### src/rtl/pkg_rr_arb_pkg.sv
// Shared definitions for the packet round-robin arbiter: the arbiter state
// encoding, channel count, channel-id width and the default watchdog limit.
// The optional watchdog is compiled in with the macro PKG_RR_ARB_WDOG_EN.
package pkg_rr_arb_pkg;

    localparam int NUM_CH          = 8;
    localparam int CH_ID_W         = 3;
    localparam int WDOG_LIMIT_DFLT = 2047;
    localparam int WDOG_W          = 11;

    typedef enum logic [0:0] {
        IDLE = 1'b0,
        BUSY = 1'b1
    } arb_state_e;

    // Round-robin pointer advance; the id width makes 7 wrap to 0.
    function automatic logic [CH_ID_W-1:0] next_ptr(input logic [CH_ID_W-1:0] id);
        return id + CH_ID_W'(1);
    endfunction

endpackage

### src/rtl/pkg_rr_arb_rr_pick.sv
// Circular first-set search: returns the first asserted request at or after
// ptr, scanning upward and wrapping from the top channel back to channel 0.
module rr_pick
    import pkg_rr_arb_pkg::*;
(
    input  logic [NUM_CH-1:0]  req,
    input  logic [CH_ID_W-1:0] ptr,
    output logic [NUM_CH-1:0]  onehot,
    output logic [CH_ID_W-1:0] id,
    output logic               any
);

    // Requests rotated so that bit 0 is the channel sitting at ptr.
    logic [NUM_CH-1:0]  rot;
    logic [CH_ID_W-1:0] off;

    generate
        for (genvar gi = 0; gi < NUM_CH; gi++) begin : g_rot
            assign rot[gi] = req[CH_ID_W'(ptr + CH_ID_W'(gi))];
        end
    endgenerate

    // Lowest set bit of the rotated vector is the distance from ptr to the winner.
    always_comb begin
        off = '0;
        for (int k = NUM_CH - 1; k >= 0; k--) begin
            if (rot[k]) begin
                off = CH_ID_W'(k);
            end
        end
    end

    assign any    = |req;
    assign id     = ptr + off;
    assign onehot = any ? (NUM_CH'(1) << id) : '0;

endmodule

### src/rtl/pkg_rr_arb.sv
// Packet round-robin arbiter with two priority classes. A grant is held for a
// whole packet (until the granted channel's eop) and the next grant is issued
// back-to-back on the eop cycle when any request is pending.
// Optional feature: define PKG_RR_ARB_WDOG_EN to add a per-packet watchdog
// that forces an eop after WDOG_LIMIT busy cycles and raises sticky wdog_err.
module pkg_rr_arb #(
    parameter int NUM_CH     = pkg_rr_arb_pkg::NUM_CH,
    parameter int WDOG_LIMIT = pkg_rr_arb_pkg::WDOG_LIMIT_DFLT
) (
    input  logic                               clk,
    input  logic                               rst_n,
    input  logic [NUM_CH-1:0]                  ch_req,
    input  logic [NUM_CH-1:0]                  ch_qos,
    input  logic [8*NUM_CH-1:0]                ch_data,
    input  logic [NUM_CH-1:0]                  ch_sop,
    input  logic [NUM_CH-1:0]                  ch_eop,
    output logic [NUM_CH-1:0]                  ch_ack,
    output logic [7:0]                         out_data,
    output logic                               out_vld,
    output logic                               out_sop,
    output logic                               out_eop,
    output logic                               out_qos,
    output logic [pkg_rr_arb_pkg::CH_ID_W-1:0] out_ch_id
`ifdef PKG_RR_ARB_WDOG_EN
    ,
    output logic                               wdog_err
`endif
);

    import pkg_rr_arb_pkg::*;

    arb_state_e         state_q, state_d;
    logic [CH_ID_W-1:0] rr_ptr_q, rr_ptr_d;
    logic [CH_ID_W-1:0] gnt_id_q, gnt_id_d;
    logic [NUM_CH-1:0]  ack_q, ack_d;
    logic               qos_q, qos_d;

    logic               busy;
    logic [NUM_CH-1:0]  hi_req;
    logic               hi_any;
    logic [NUM_CH-1:0]  cand;
    logic               pkt_end;
    logic               load;
    logic               wdog_hit;

    logic [CH_ID_W-1:0] pick_ptr;
    logic [CH_ID_W-1:0] pick_id;
    logic [NUM_CH-1:0]  pick_onehot;
    logic               pick_any;

    assign busy = (state_q == BUSY);

    // High-priority requesters form the candidate set whenever any exist.
    assign hi_req = ch_req & ch_qos;
    assign hi_any = |hi_req;
    assign cand   = hi_any ? hi_req : ch_req;

    // The packet ends on the granted channel's eop or on a watchdog expiry.
    assign pkt_end = busy && (ch_eop[gnt_id_q] || wdog_hit);

    // Re-arbitration on the eop cycle already uses the advanced pointer so the
    // next grant can follow with no idle cycle in between.
    assign pick_ptr = pkt_end ? next_ptr(gnt_id_q) : rr_ptr_q;
    assign load     = pick_any && (!busy || pkt_end);

    rr_pick u_pick (
        .req    (cand),
        .ptr    (pick_ptr),
        .onehot (pick_onehot),
        .id     (pick_id),
        .any    (pick_any)
    );

    // State register.
    always_ff @(posedge clk or negedge rst_n) begin
        if (!rst_n) begin
            state_q <= IDLE;
        end else begin
            state_q <= state_d;
        end
    end

    // Next-state logic: leave IDLE on any request, return only when a packet
    // ends with nothing left to grant.
    always_comb begin
        state_d = state_q;
        case (state_q)
            IDLE:    if (pick_any) state_d = BUSY;
            BUSY:    if (pkt_end && !pick_any) state_d = IDLE;
            default: state_d = IDLE;
        endcase
    end

    // Grant bookkeeping: pointer advances on packet end, a new winner is latched on load.
    always_comb begin
        ack_d    = ack_q;
        gnt_id_d = gnt_id_q;
        qos_d    = qos_q;
        rr_ptr_d = rr_ptr_q;
        if (pkt_end) begin
            rr_ptr_d = next_ptr(gnt_id_q);
            ack_d    = '0;
        end
        if (load) begin
            ack_d    = pick_onehot;
            gnt_id_d = pick_id;
            qos_d    = hi_any;
        end
    end

    // Grant registers; reset discards any packet in flight.
    always_ff @(posedge clk or negedge rst_n) begin
        if (!rst_n) begin
            rr_ptr_q <= '0;
            gnt_id_q <= '0;
            ack_q    <= '0;
            qos_q    <= 1'b0;
        end else begin
            rr_ptr_q <= rr_ptr_d;
            gnt_id_q <= gnt_id_d;
            ack_q    <= ack_d;
            qos_q    <= qos_d;
        end
    end

    // Output mux: the granted channel's byte and marks pass straight through while busy.
    always_comb begin
        out_vld  = busy;
        out_data = '0;
        out_sop  = 1'b0;
        out_eop  = 1'b0;
        if (busy) begin
            out_data = ch_data[{gnt_id_q, 3'b000} +: 8];
            out_sop  = ch_sop[gnt_id_q];
            out_eop  = pkt_end;
        end
    end

    assign ch_ack    = ack_q;
    assign out_qos   = qos_q;
    assign out_ch_id = gnt_id_q;

`ifdef PKG_RR_ARB_WDOG_EN
    localparam logic [WDOG_W-1:0] WDOG_LAST = WDOG_W'(WDOG_LIMIT - 1);

    logic [WDOG_W-1:0] wdog_cnt_q, wdog_cnt_d;
    logic              wdog_err_q, wdog_err_d;

    // Counter value is the zero-based busy cycle index of the current grant.
    assign wdog_hit = busy && (wdog_cnt_q == WDOG_LAST);

    // Watchdog next state: restart on each grant, count while busy, error is sticky.
    always_comb begin
        wdog_cnt_d = wdog_cnt_q;
        if (load) begin
            wdog_cnt_d = '0;
        end else if (busy) begin
            wdog_cnt_d = wdog_cnt_q + WDOG_W'(1);
        end
        wdog_err_d = wdog_err_q | wdog_hit;
    end

    // Watchdog registers.
    always_ff @(posedge clk or negedge rst_n) begin
        if (!rst_n) begin
            wdog_cnt_q <= '0;
            wdog_err_q <= 1'b0;
        end else begin
            wdog_cnt_q <= wdog_cnt_d;
            wdog_err_q <= wdog_err_d;
        end
    end

    assign wdog_err = wdog_err_q;
`else
    assign wdog_hit = 1'b0;
`endif

endmodule
### config.mk
export PLATFORM = asap7
export DESIGN_NAME = pkg_rr_arb
export DESIGN_NICKNAME = d
export VERILOG_FILES = /design/src/rtl/pkg_rr_arb_pkg.sv /design/src/rtl/pkg_rr_arb_rr_pick.sv /design/src/rtl/pkg_rr_arb.sv
export SDC_FILE = /design/constraint.sdc
export NUM_CORES = 1
export LEC_CHECK = 0
export BUFFER_PORTS_ARGS = -buffer_cell BUFx2_ASAP7_75t_R
export CORE_AREA = 1.2 1.2 13.3 13.5
export CORNER = TC
export CTS_CLUSTER_SIZE = 14
export DETAILED_ROUTE_END_ITERATION = 8
export DIE_AREA = 0 0 14.5 14.7
export PLACE_DENSITY = 0.61
export SLEW_MARGIN = 20
export SYNTH_ARGS = -nofsm -noshare
export SYNTH_HDL_FRONTEND = slang
export SYNTH_SLANG_ARGS = --single-unit
### constraint.sdc
# times in ps, capacitances in fF
create_clock -name clk -period 1570 [get_ports clk]
set_input_delay 314 -clock clk [delete_from_list [all_inputs] [get_ports clk]]
set_output_delay 314 -clock clk [all_outputs]
set_load 1 [all_outputs]
[Word-level counts from Yosys, hierarchy flattened]
Cells that the tools add are included.
Word-level totals
  output and inout bits: 23
  bits in registers: 16
  word-level logic and storage cells: 75
Operators by class
  reductions and logical operators: 9
  muxes and demuxes: 39
  bitwise logic cells: 2
  magnitude comparators: 9
  $add $sub $neg: 9
  shift-type cells: 2
Operators with widths (count)
  64-bit by 7-bit indexed part select with 8-bit output: 1
  8-bit 2-to-1 mux: 5
  3-bit by 4-bit less-than comparator with 1-bit output, second input constant: 9
  1-bit binary-select mux with 3-bit select: 10
  3-bit 2-to-1 mux: 9
  8-bit OR reduction: 2
  1-bit 2-to-1 mux: 14
  3-bit adder, second input constant: 4
  8-bit AND: 1
  1-bit by 3-bit left shift with 8-bit output, first input constant: 1
  3-bit by 1-bit adder with 3-bit output, second input constant: 2
  3-bit by 2-bit adder with 3-bit output, second input constant: 2
  3-bit adder: 1
  1-bit logical AND: 3
  1-bit zero test: 2
  1-bit case mux with 2 select lines: 1
  2-bit nonzero test: 1
  1-bit logical OR: 1
  1-bit NOT: 1

[Depth between registers and ports, before layout]
Gate-level depths: netlist (run 1).
  depth in word-level cells: 19
  mapped depth: 19

[By module]
Synthesis (run 1) repeated with hierarchy kept, for this count alone.
Second synthesis, totals
  cell total of the unflattened synthesis: 336
  area, all modules: 38.170 sq um
By module, submodules not included
  pkg_rr_arb: instances 1, area each 24.319 sq um, cells an instance 215, seq. area each 6.065 sq um
  rr_pick: instances 1, area each 13.851 sq um, cells an instance 121, seq. area each 0.000 sq um

[Worst setup path before layout (run 1)]
OpenSTA, ideal clock, no wires.
  kind: input-to-reg
  start: input ch_eop[6]
  end: register ack_q[5] (netlist: ch_ack[5])
  stages: 18
  buffers on the path: 1
  required time: 1548.4 ps
  arrival: 793.8 ps
  path slack: 754.6 ps
  cell sequence: NAND2x1 -> OA211x2 -> AO21x2 -> OR4x1 -> BUFx3 -> AO21x1 -> AO33x2 -> NOR3x1 -> AO21x1 -> NAND2x1 -> OA21x2 -> OA21x2 -> NAND2x1 -> FAx1 -> XOR2x2 -> XNOR2x2 -> NOR2x1 -> AO32x2
Between the ends
  cells in the longest elaborated chain, start to end: 19
Ends and longest elaborated chain
  from (decl): RTL line pkg_rr_arb.sv:16  | input logic [NUM_CH-1:0] ch_eop,
  1-bit binary-select mux with 3-bit select *: RTL line pkg_rr_arb.sv:59  | assign pkt_end = busy && (ch_eop[gnt_id_q] || wdog_hit);
  1-bit 2-to-1 mux (not written as such) *: RTL line pkg_rr_arb.sv:59
  1-bit logical AND *: RTL line pkg_rr_arb.sv:59
  3-bit 2-to-1 mux: RTL line pkg_rr_arb.sv:63  | assign pick_ptr = pkt_end ? next_ptr(gnt_id_q) : rr_ptr_q;
  3-bit adder: RTL line pkg_rr_arb_rr_pick.sv:19  | assign rot[gi] = req[CH_ID_W'(ptr + CH_ID_W'(gi))];
  1-bit binary-select mux with 3-bit select: RTL line pkg_rr_arb_rr_pick.sv:19
  1-bit 2-to-1 mux (not written as such): RTL line pkg_rr_arb_rr_pick.sv:19
  3-bit 2-to-1 mux (8 in series): RTL line pkg_rr_arb_rr_pick.sv:27  | if (rot[k]) begin
  3-bit adder: RTL line pkg_rr_arb_rr_pick.sv:34  | assign id = ptr + off;
  1-bit by 3-bit left shift with 8-bit output: RTL line pkg_rr_arb_rr_pick.sv:35  | assign onehot = any ? (NUM_CH'(1) << id) : '0;
  8-bit 2-to-1 mux: RTL line pkg_rr_arb_rr_pick.sv:35
  8-bit 2-to-1 mux: RTL line pkg_rr_arb.sv:104  | if (load) begin
  to (signal assigned): RTL line pkg_rr_arb.sv:121  | ack_q <= ack_d;
  to (decl): RTL line pkg_rr_arb.sv:35  | logic [NUM_CH-1:0] ack_q, ack_d;
Mark *: on every way between the ends. The rest lies on a longest branch, timed or not. The select of a mux whose other input is x is not followed.
A chain may end at the register's enable or synchronous reset.

[Worst setup path after layout (run 1)]
  start: input ch_eop[6]
  end: output out_eop
Between the ends
  cells in the longest elaborated chain, start to end: 4
Ends and longest elaborated chain
  1-bit binary-select mux with 3-bit select: RTL line pkg_rr_arb.sv:59
  1-bit 2-to-1 mux (not written as such): RTL line pkg_rr_arb.sv:59
  1-bit logical AND: RTL line pkg_rr_arb.sv:59
  1-bit 2-to-1 mux: RTL line pkg_rr_arb.sv:132  | if (busy) begin
  to (decl): RTL line pkg_rr_arb.sv:21  | output logic out_eop,
Every way passes these cells. The select of a mux whose other input is x is not followed.

==> run summary, run 1 <==
Rows - 45
Hold Crit Class - reg -> reg
CP arrival - 514 ps
Clock sinks - 16
CTS max path bufs - 2
Area contributors post-synth - DFFASRHQNx1, OA211x2, AO21x1, AND2x2, OR2x2
Area growth, synth to finish - 27.9%
Final WL - 1.09 mm
Setup Viol. Count Final - 0
CTS tree - done
# IOs - 121
Clock root cell - BUFx4
Final Max Tran Viols - 0
# diodes - 0
Fin worst setup slack - 742 ps
Ys async rst share - 100%
Die Wd - 14.5 um
Avg Inst Size Synth - 0.112 um2
Final worst path period share - 52.7%
Setup TNS - 0 ps
Fin nets - 573
Status - finished clean
Worst setup endpoint - out_eop
Yosys top cell area share - 15.3%
Post-CTS setup buffers - 0
Crit path cell chain - BUFx2 > NAND2x1 > OA211x2 > AOI21x1 > AND3x1 > BUFx2
Max Freq - 1210 MHz
Via/cell ratio - 6.70
Main flop type after synthesis - DFFASRHQNx1
Core area - 146 um2
RSZ-0062 raised after global routing - no
Congestion Overflow GR - 0
GPL Wtd Cong - 0.607
Share of cells above drive strength 1 - 56.7%
Final instance area - 50.8 um2
Crit. End Element - output port
Slowest library cell on the worst path - AND3x1
Hold Vio Cnt, Final - 0
Fin crit period - 828 ps
Worst-Margin Slew - 158 ps
DRC - 0
Post-cts resize count - 0
Worst reg-to-reg setup slack - 799 ps
Crit path required time - 1256 ps
Post-synthesis sequential area ratio - 15.3%
Reg2reg start - out_ch_id[0]$_DFFE_PN0P_
Starting DRC count in detailed routing - 105
Max-Cap Viols - 0
CP Launch Point - ch_eop[6]
CTS Hold Bufs - 0
Nature of the critical path startpoint - input pin
Wirelength per Cell - 1.93 um
Reg2Reg Depth - 19
Skew final - 2.22 ps
Clk slew on worst S/H paths - 19 ps
Post-DP HPWL - 931 um
Worst Hold Slack - 68.4 ps
Worst-skew pair later-pin latency - 50 ps
Placed instance area - 50.3 um2
Largest net degree at the start of global routing - 47
Post-synth top cells - AO21x1, AND2x2, OA211x2
Crit-path max FO - 8
Largest area contributor in the netlist - DFFASRHQNx1
Worst slew margin - 50.7%
Pre-CTS WS - 703 ps
Overall Global Routing Usage - 6.17%
PortBufs - 120
Final ANT Viol Nets - 0
Synth Instances - 353
Cell Area, Synth - 39.7 um2
Cell variety after synth - 39
RR Endpoint - ch_ack[7]$_DFFE_PN0P_
Via count - 3772
Count leader, synth - AO21x1
Die area - 213 um2
Chip height - 14.7 um
Total CTS buffers - 3
Total iterations of the first detailed-routing run - 4
Ys Warns - 1
CP dominant cell by count - BUFx2
H-tree Lvls - 1
Synth Register Bits - 16
CP peak stage delay - 61 ps
First-pass GRT wire length - 1.75 mm
Initial core utilization - 27.1%
Vias in the first global route - 3796
Critical path class - in -> out
cell usage in the layout (no fill, tap or decap), types with 4 or more instances in the layout:
| master | count |
|---|---|
| AND2x2 | 34 |
| AND3x1 | 14 |
| AND4x1 | 4 |
| AO21x1 | 44 |
| AO32x1 | 4 |
| AO32x2 | 4 |
| AO33x2 | 6 |
| AOI211x1 | 5 |
| AOI21x1 | 4 |
| AOI22x1 | 5 |
| BUFx2 | 120 |
| DFFASRHQNx1 | 16 |
| INVx1 | 27 |
| NAND2x1 | 14 |
| NAND3x1 | 4 |
| NOR2x1 | 8 |
| NOR3x1 | 5 |
| OA211x2 | 34 |
| OA21x2 | 15 |
| OAI21x1 | 7 |
| OR2x2 | 30 |
| OR3x1 | 17 |
| OR4x1 | 6 |
| TIEHIx1 | 16 |
| XNOR2x2 | 5 |
cells by family after synthesis:
| family | synth area share (%) |
|---|---|
| AO/OA/AOI/OAI | 39.8 |
| XOR/XNOR | 3.23 |
| adder cells (fa/ha/maj) | 0.514 |
| buffers and inverters | 7.05 |
| flip-flops | 15.3 |
| other | 0.110 |
| AND/OR/NAND/NOR | 34.0 |
metrics by stage:
| stage | std cells | util (%) |
|---|---|---|
| CTS | 563 | 34.7 |
| global route | 563 | 34.7 |
| finish | 563 | 34.7 |
| detailed placement | 559 | 34.4 |
| floorplan | 368 | - |
| global placement | 559 | 34.4 |
area by class of cell:
class	instances	area, um2
sequential	16	6.07
fill	759	95.5
timing repair buffer	122	8.92
multi-input combinational	288	30.8
tap	90	2.62
inverter	27	1.18
tie	16	0.700
clock buffer	4	0.481
critical path: cells and delay by family:
| family | cells | cell delay (ps) |
|---|---|---|
| AO/OA/AOI/OAI | 2 | 77 |
| buffers and inverters | 2 | 50 |
| AND/OR/NAND/NOR | 2 | 69 |
flip-flops by register name, indices dropped and copies added, names as in the netlist:
| signal | cells |
|---|---|
| out_ch_id | 3 |
| ch_ack | 8 |
| rr_ptr_q | 3 |
| out_qos | 1 |
| out_vld | 1 |
worst min-delay path by stage:
stage / start / to / cells after the start
CTS: ch_ack[4]$_DFFE_PN0P_ / ch_ack[4]$_DFFE_PN0P_ / 2
floorplan: ch_ack[0]$_DFFE_PN0P_ / ch_ack[0]$_DFFE_PN0P_ / 2
global route: ch_ack[4]$_DFFE_PN0P_ / ch_ack[4]$_DFFE_PN0P_ / 2
detailed placement: ch_ack[4]$_DFFE_PN0P_ / ch_ack[4]$_DFFE_PN0P_ / 2
global placement: ch_ack[6]$_DFFE_PN0P_ / ch_ack[6]$_DFFE_PN0P_ / 2
finish: ch_ack[6]$_DFFE_PN0P_ / ch_ack[6]$_DFFE_PN0P_ / 2
per-layer routing:
layer | vias up | wire length [um] | track usage (%) | part of all wire (%)
M7 | - | 0 | 0 | 0
M6 | 0 | 0 | 0 | 0
M5 | 0 | 56 | 1.59 | 5.2
M4 | 61 | 134 | 3.26 | 12
M3 | 245 | 511 | 12.6 | 47
M2 | 1941 | 384 | 12.5 | 35
M1 | 1525 | - | - | -
Power of run 1 is not shown: default switching activity piles up to over one toggle a cycle in this logic, so the estimate is an artifact.
==> run 2, diff against run 1 <==
--- a/config.mk
+++ b/config.mk
@@ -11,7 +11,7 @@
 export CTS_CLUSTER_SIZE = 14
 export DETAILED_ROUTE_END_ITERATION = 8
 export DIE_AREA = 0 0 14.5 14.7
-export PLACE_DENSITY = 0.61
+export PLACE_DENSITY = 0.63
 export SLEW_MARGIN = 20
 export SYNTH_ARGS = -nofsm -noshare
 export SYNTH_HDL_FRONTEND = slang
==> constraint.sdc (replaced) <==
# times in ps, capacitances in fF
create_clock -name clk -period 680 [get_ports clk]
set_input_delay 136 -clock clk [delete_from_list [all_inputs] [get_ports clk]]
set_output_delay 136 -clock clk [all_outputs]
set_load 1 [all_outputs]
==> run summary, run 2 (same netlist as run 1, synthesis figures left out) <==
RSZ-0062 raised after global routing - no
Largest net degree at the start of global routing - 30
Congestion Overflow GR - 0
Skew final - 2.41 ps
Critical path class - reg -> reg
Wirelength per Cell - 1.90 um
Crit-path max FO - 12
CP arrival - 676 ps
Worst slew margin - 66.5%
Worst-Margin Slew - 107 ps
Hold Crit Class - reg -> reg
Die area - 213 um2
Overall Global Routing Usage - 6.08%
Clock sinks - 16
Fin crit period - 643 ps
Die Wd - 14.5 um
# IOs - 121
Total iterations of the first detailed-routing run - 4
Rows - 45
PortBufs - 120
Post-CTS setup buffers - 0
DRC - 0
Clock root cell - BUFx4
Placed instance area - 51.3 um2
Setup Viol. Count Final - 0
Post-cts resize count - 0
Status - finished clean
Final Max Tran Viols - 0
Via count - 3816
Vias in the first global route - 3781
Final ANT Viol Nets - 0
CTS tree - done
Final worst path period share - 94.5%
Post-DP HPWL - 962 um
Crit. End Element - register
Area growth, synth to finish - 30.4%
# diodes - 0
H-tree Lvls - 1
Flip-flop count of the largest register after layout - 8
Commonest non-fill, non-tap cell in the layout - BUFx2
Crit path required time - 713 ps
Core area - 146 um2
Final WL - 1.09 mm
Most frequent cells in the layout - BUFx2, AO21x1, AND2x2, OA211x2, OR2x2
Share of cells above drive strength 1 - 57.6%
Starting DRC count in detailed routing - 92
CTS Hold Bufs - 0
Chip height - 14.7 um
Total CTS buffers - 3
Final instance area - 51.8 um2
Hold Vio Cnt, Final - 0
Max-Cap Viols - 0
Via/cell ratio - 6.65
Worst-skew pair later-pin latency - 50 ps
Clk slew on worst S/H paths - 19 ps
Max Freq - 1560 MHz
Setup TNS - 0 ps
Worst Hold Slack - 67.7 ps
CTS max path bufs - 2
Initial core utilization - 27.1%
GPL Wtd Cong - 0.549
Fin nets - 584
First-pass GRT wire length - 1.71 mm
Nature of the critical path startpoint - register
[run 2: cell type report]
type	count	area (um2)
Tap cell	90	2.62
Inverter	27	1.18
Tie cell	16	0.700
Fill cell	753	94.5
Multi-Input combinational cell	288	30.8
Clock buffer	4	0.481
Sequential cell	16	6.07
Timing Repair Buffer	133	9.94
[run 2: metal layers]
layer  track usage [%]  wire [um]  vias up
M1                   -          -     1547
M2                11.8        388     1962
M3                12.6        518      249
M4                3.34        127       58
M5                1.81         58        0
M6                   0          0        0
M7                   0          0        -
[run 2: final timing paths]
kind	depth (start not counted)	start	end	slack, ps
setup / recovery	17	out_ch_id[1]$_DFFE_PN0P_	ch_ack[7]$_DFFE_PN0P_	37
min in group asynchronous	1	rst_n	ch_ack[5]$_DFFE_PN0P_	89
hold reg to reg	2	ch_ack[4]$_DFFE_PN0P_	ch_ack[4]$_DFFE_PN0P_	68
setup reg to reg	17	out_ch_id[1]$_DFFE_PN0P_	ch_ack[7]$_DFFE_PN0P_	37
max in group asynchronous	1	rst_n	rr_ptr_q[0]$_DFF_PN0_	571
hold / removal	2	ch_ack[4]$_DFFE_PN0P_	ch_ack[4]$_DFFE_PN0P_	68
[run 2: stage by stage]
stage / cells / setup slack (ps) / utilization, %
finish: 574 / 37.5 / 35.4
global route: 574 / 17.5 / 35.4
CTS: 574 / 41.2 / 35.4
detailed placement: 570 / 11.4 / 35.1
global placement: 570 / 15.3 / 35.1
floorplan: 368 / 42.6 / -
[run 2: worst max-delay path, stage by stage (launching register included)]
cell         delay [ps]
DFFASRHQNx1          93
AND2x2               39
OA211x2              40
AO21x2               36
OR4x1                55
AND4x1               34
AO33x2               50
NOR3x1               21
AO21x1               28
NAND2x1              11
OA21x2               24
OA21x2               24
NAND2x1              13
FAx1                 22
XOR2x2               38
XNOR2x2              42
NOR2x1               19
AO32x2               31
Power of run 2 is left out for the same reason.
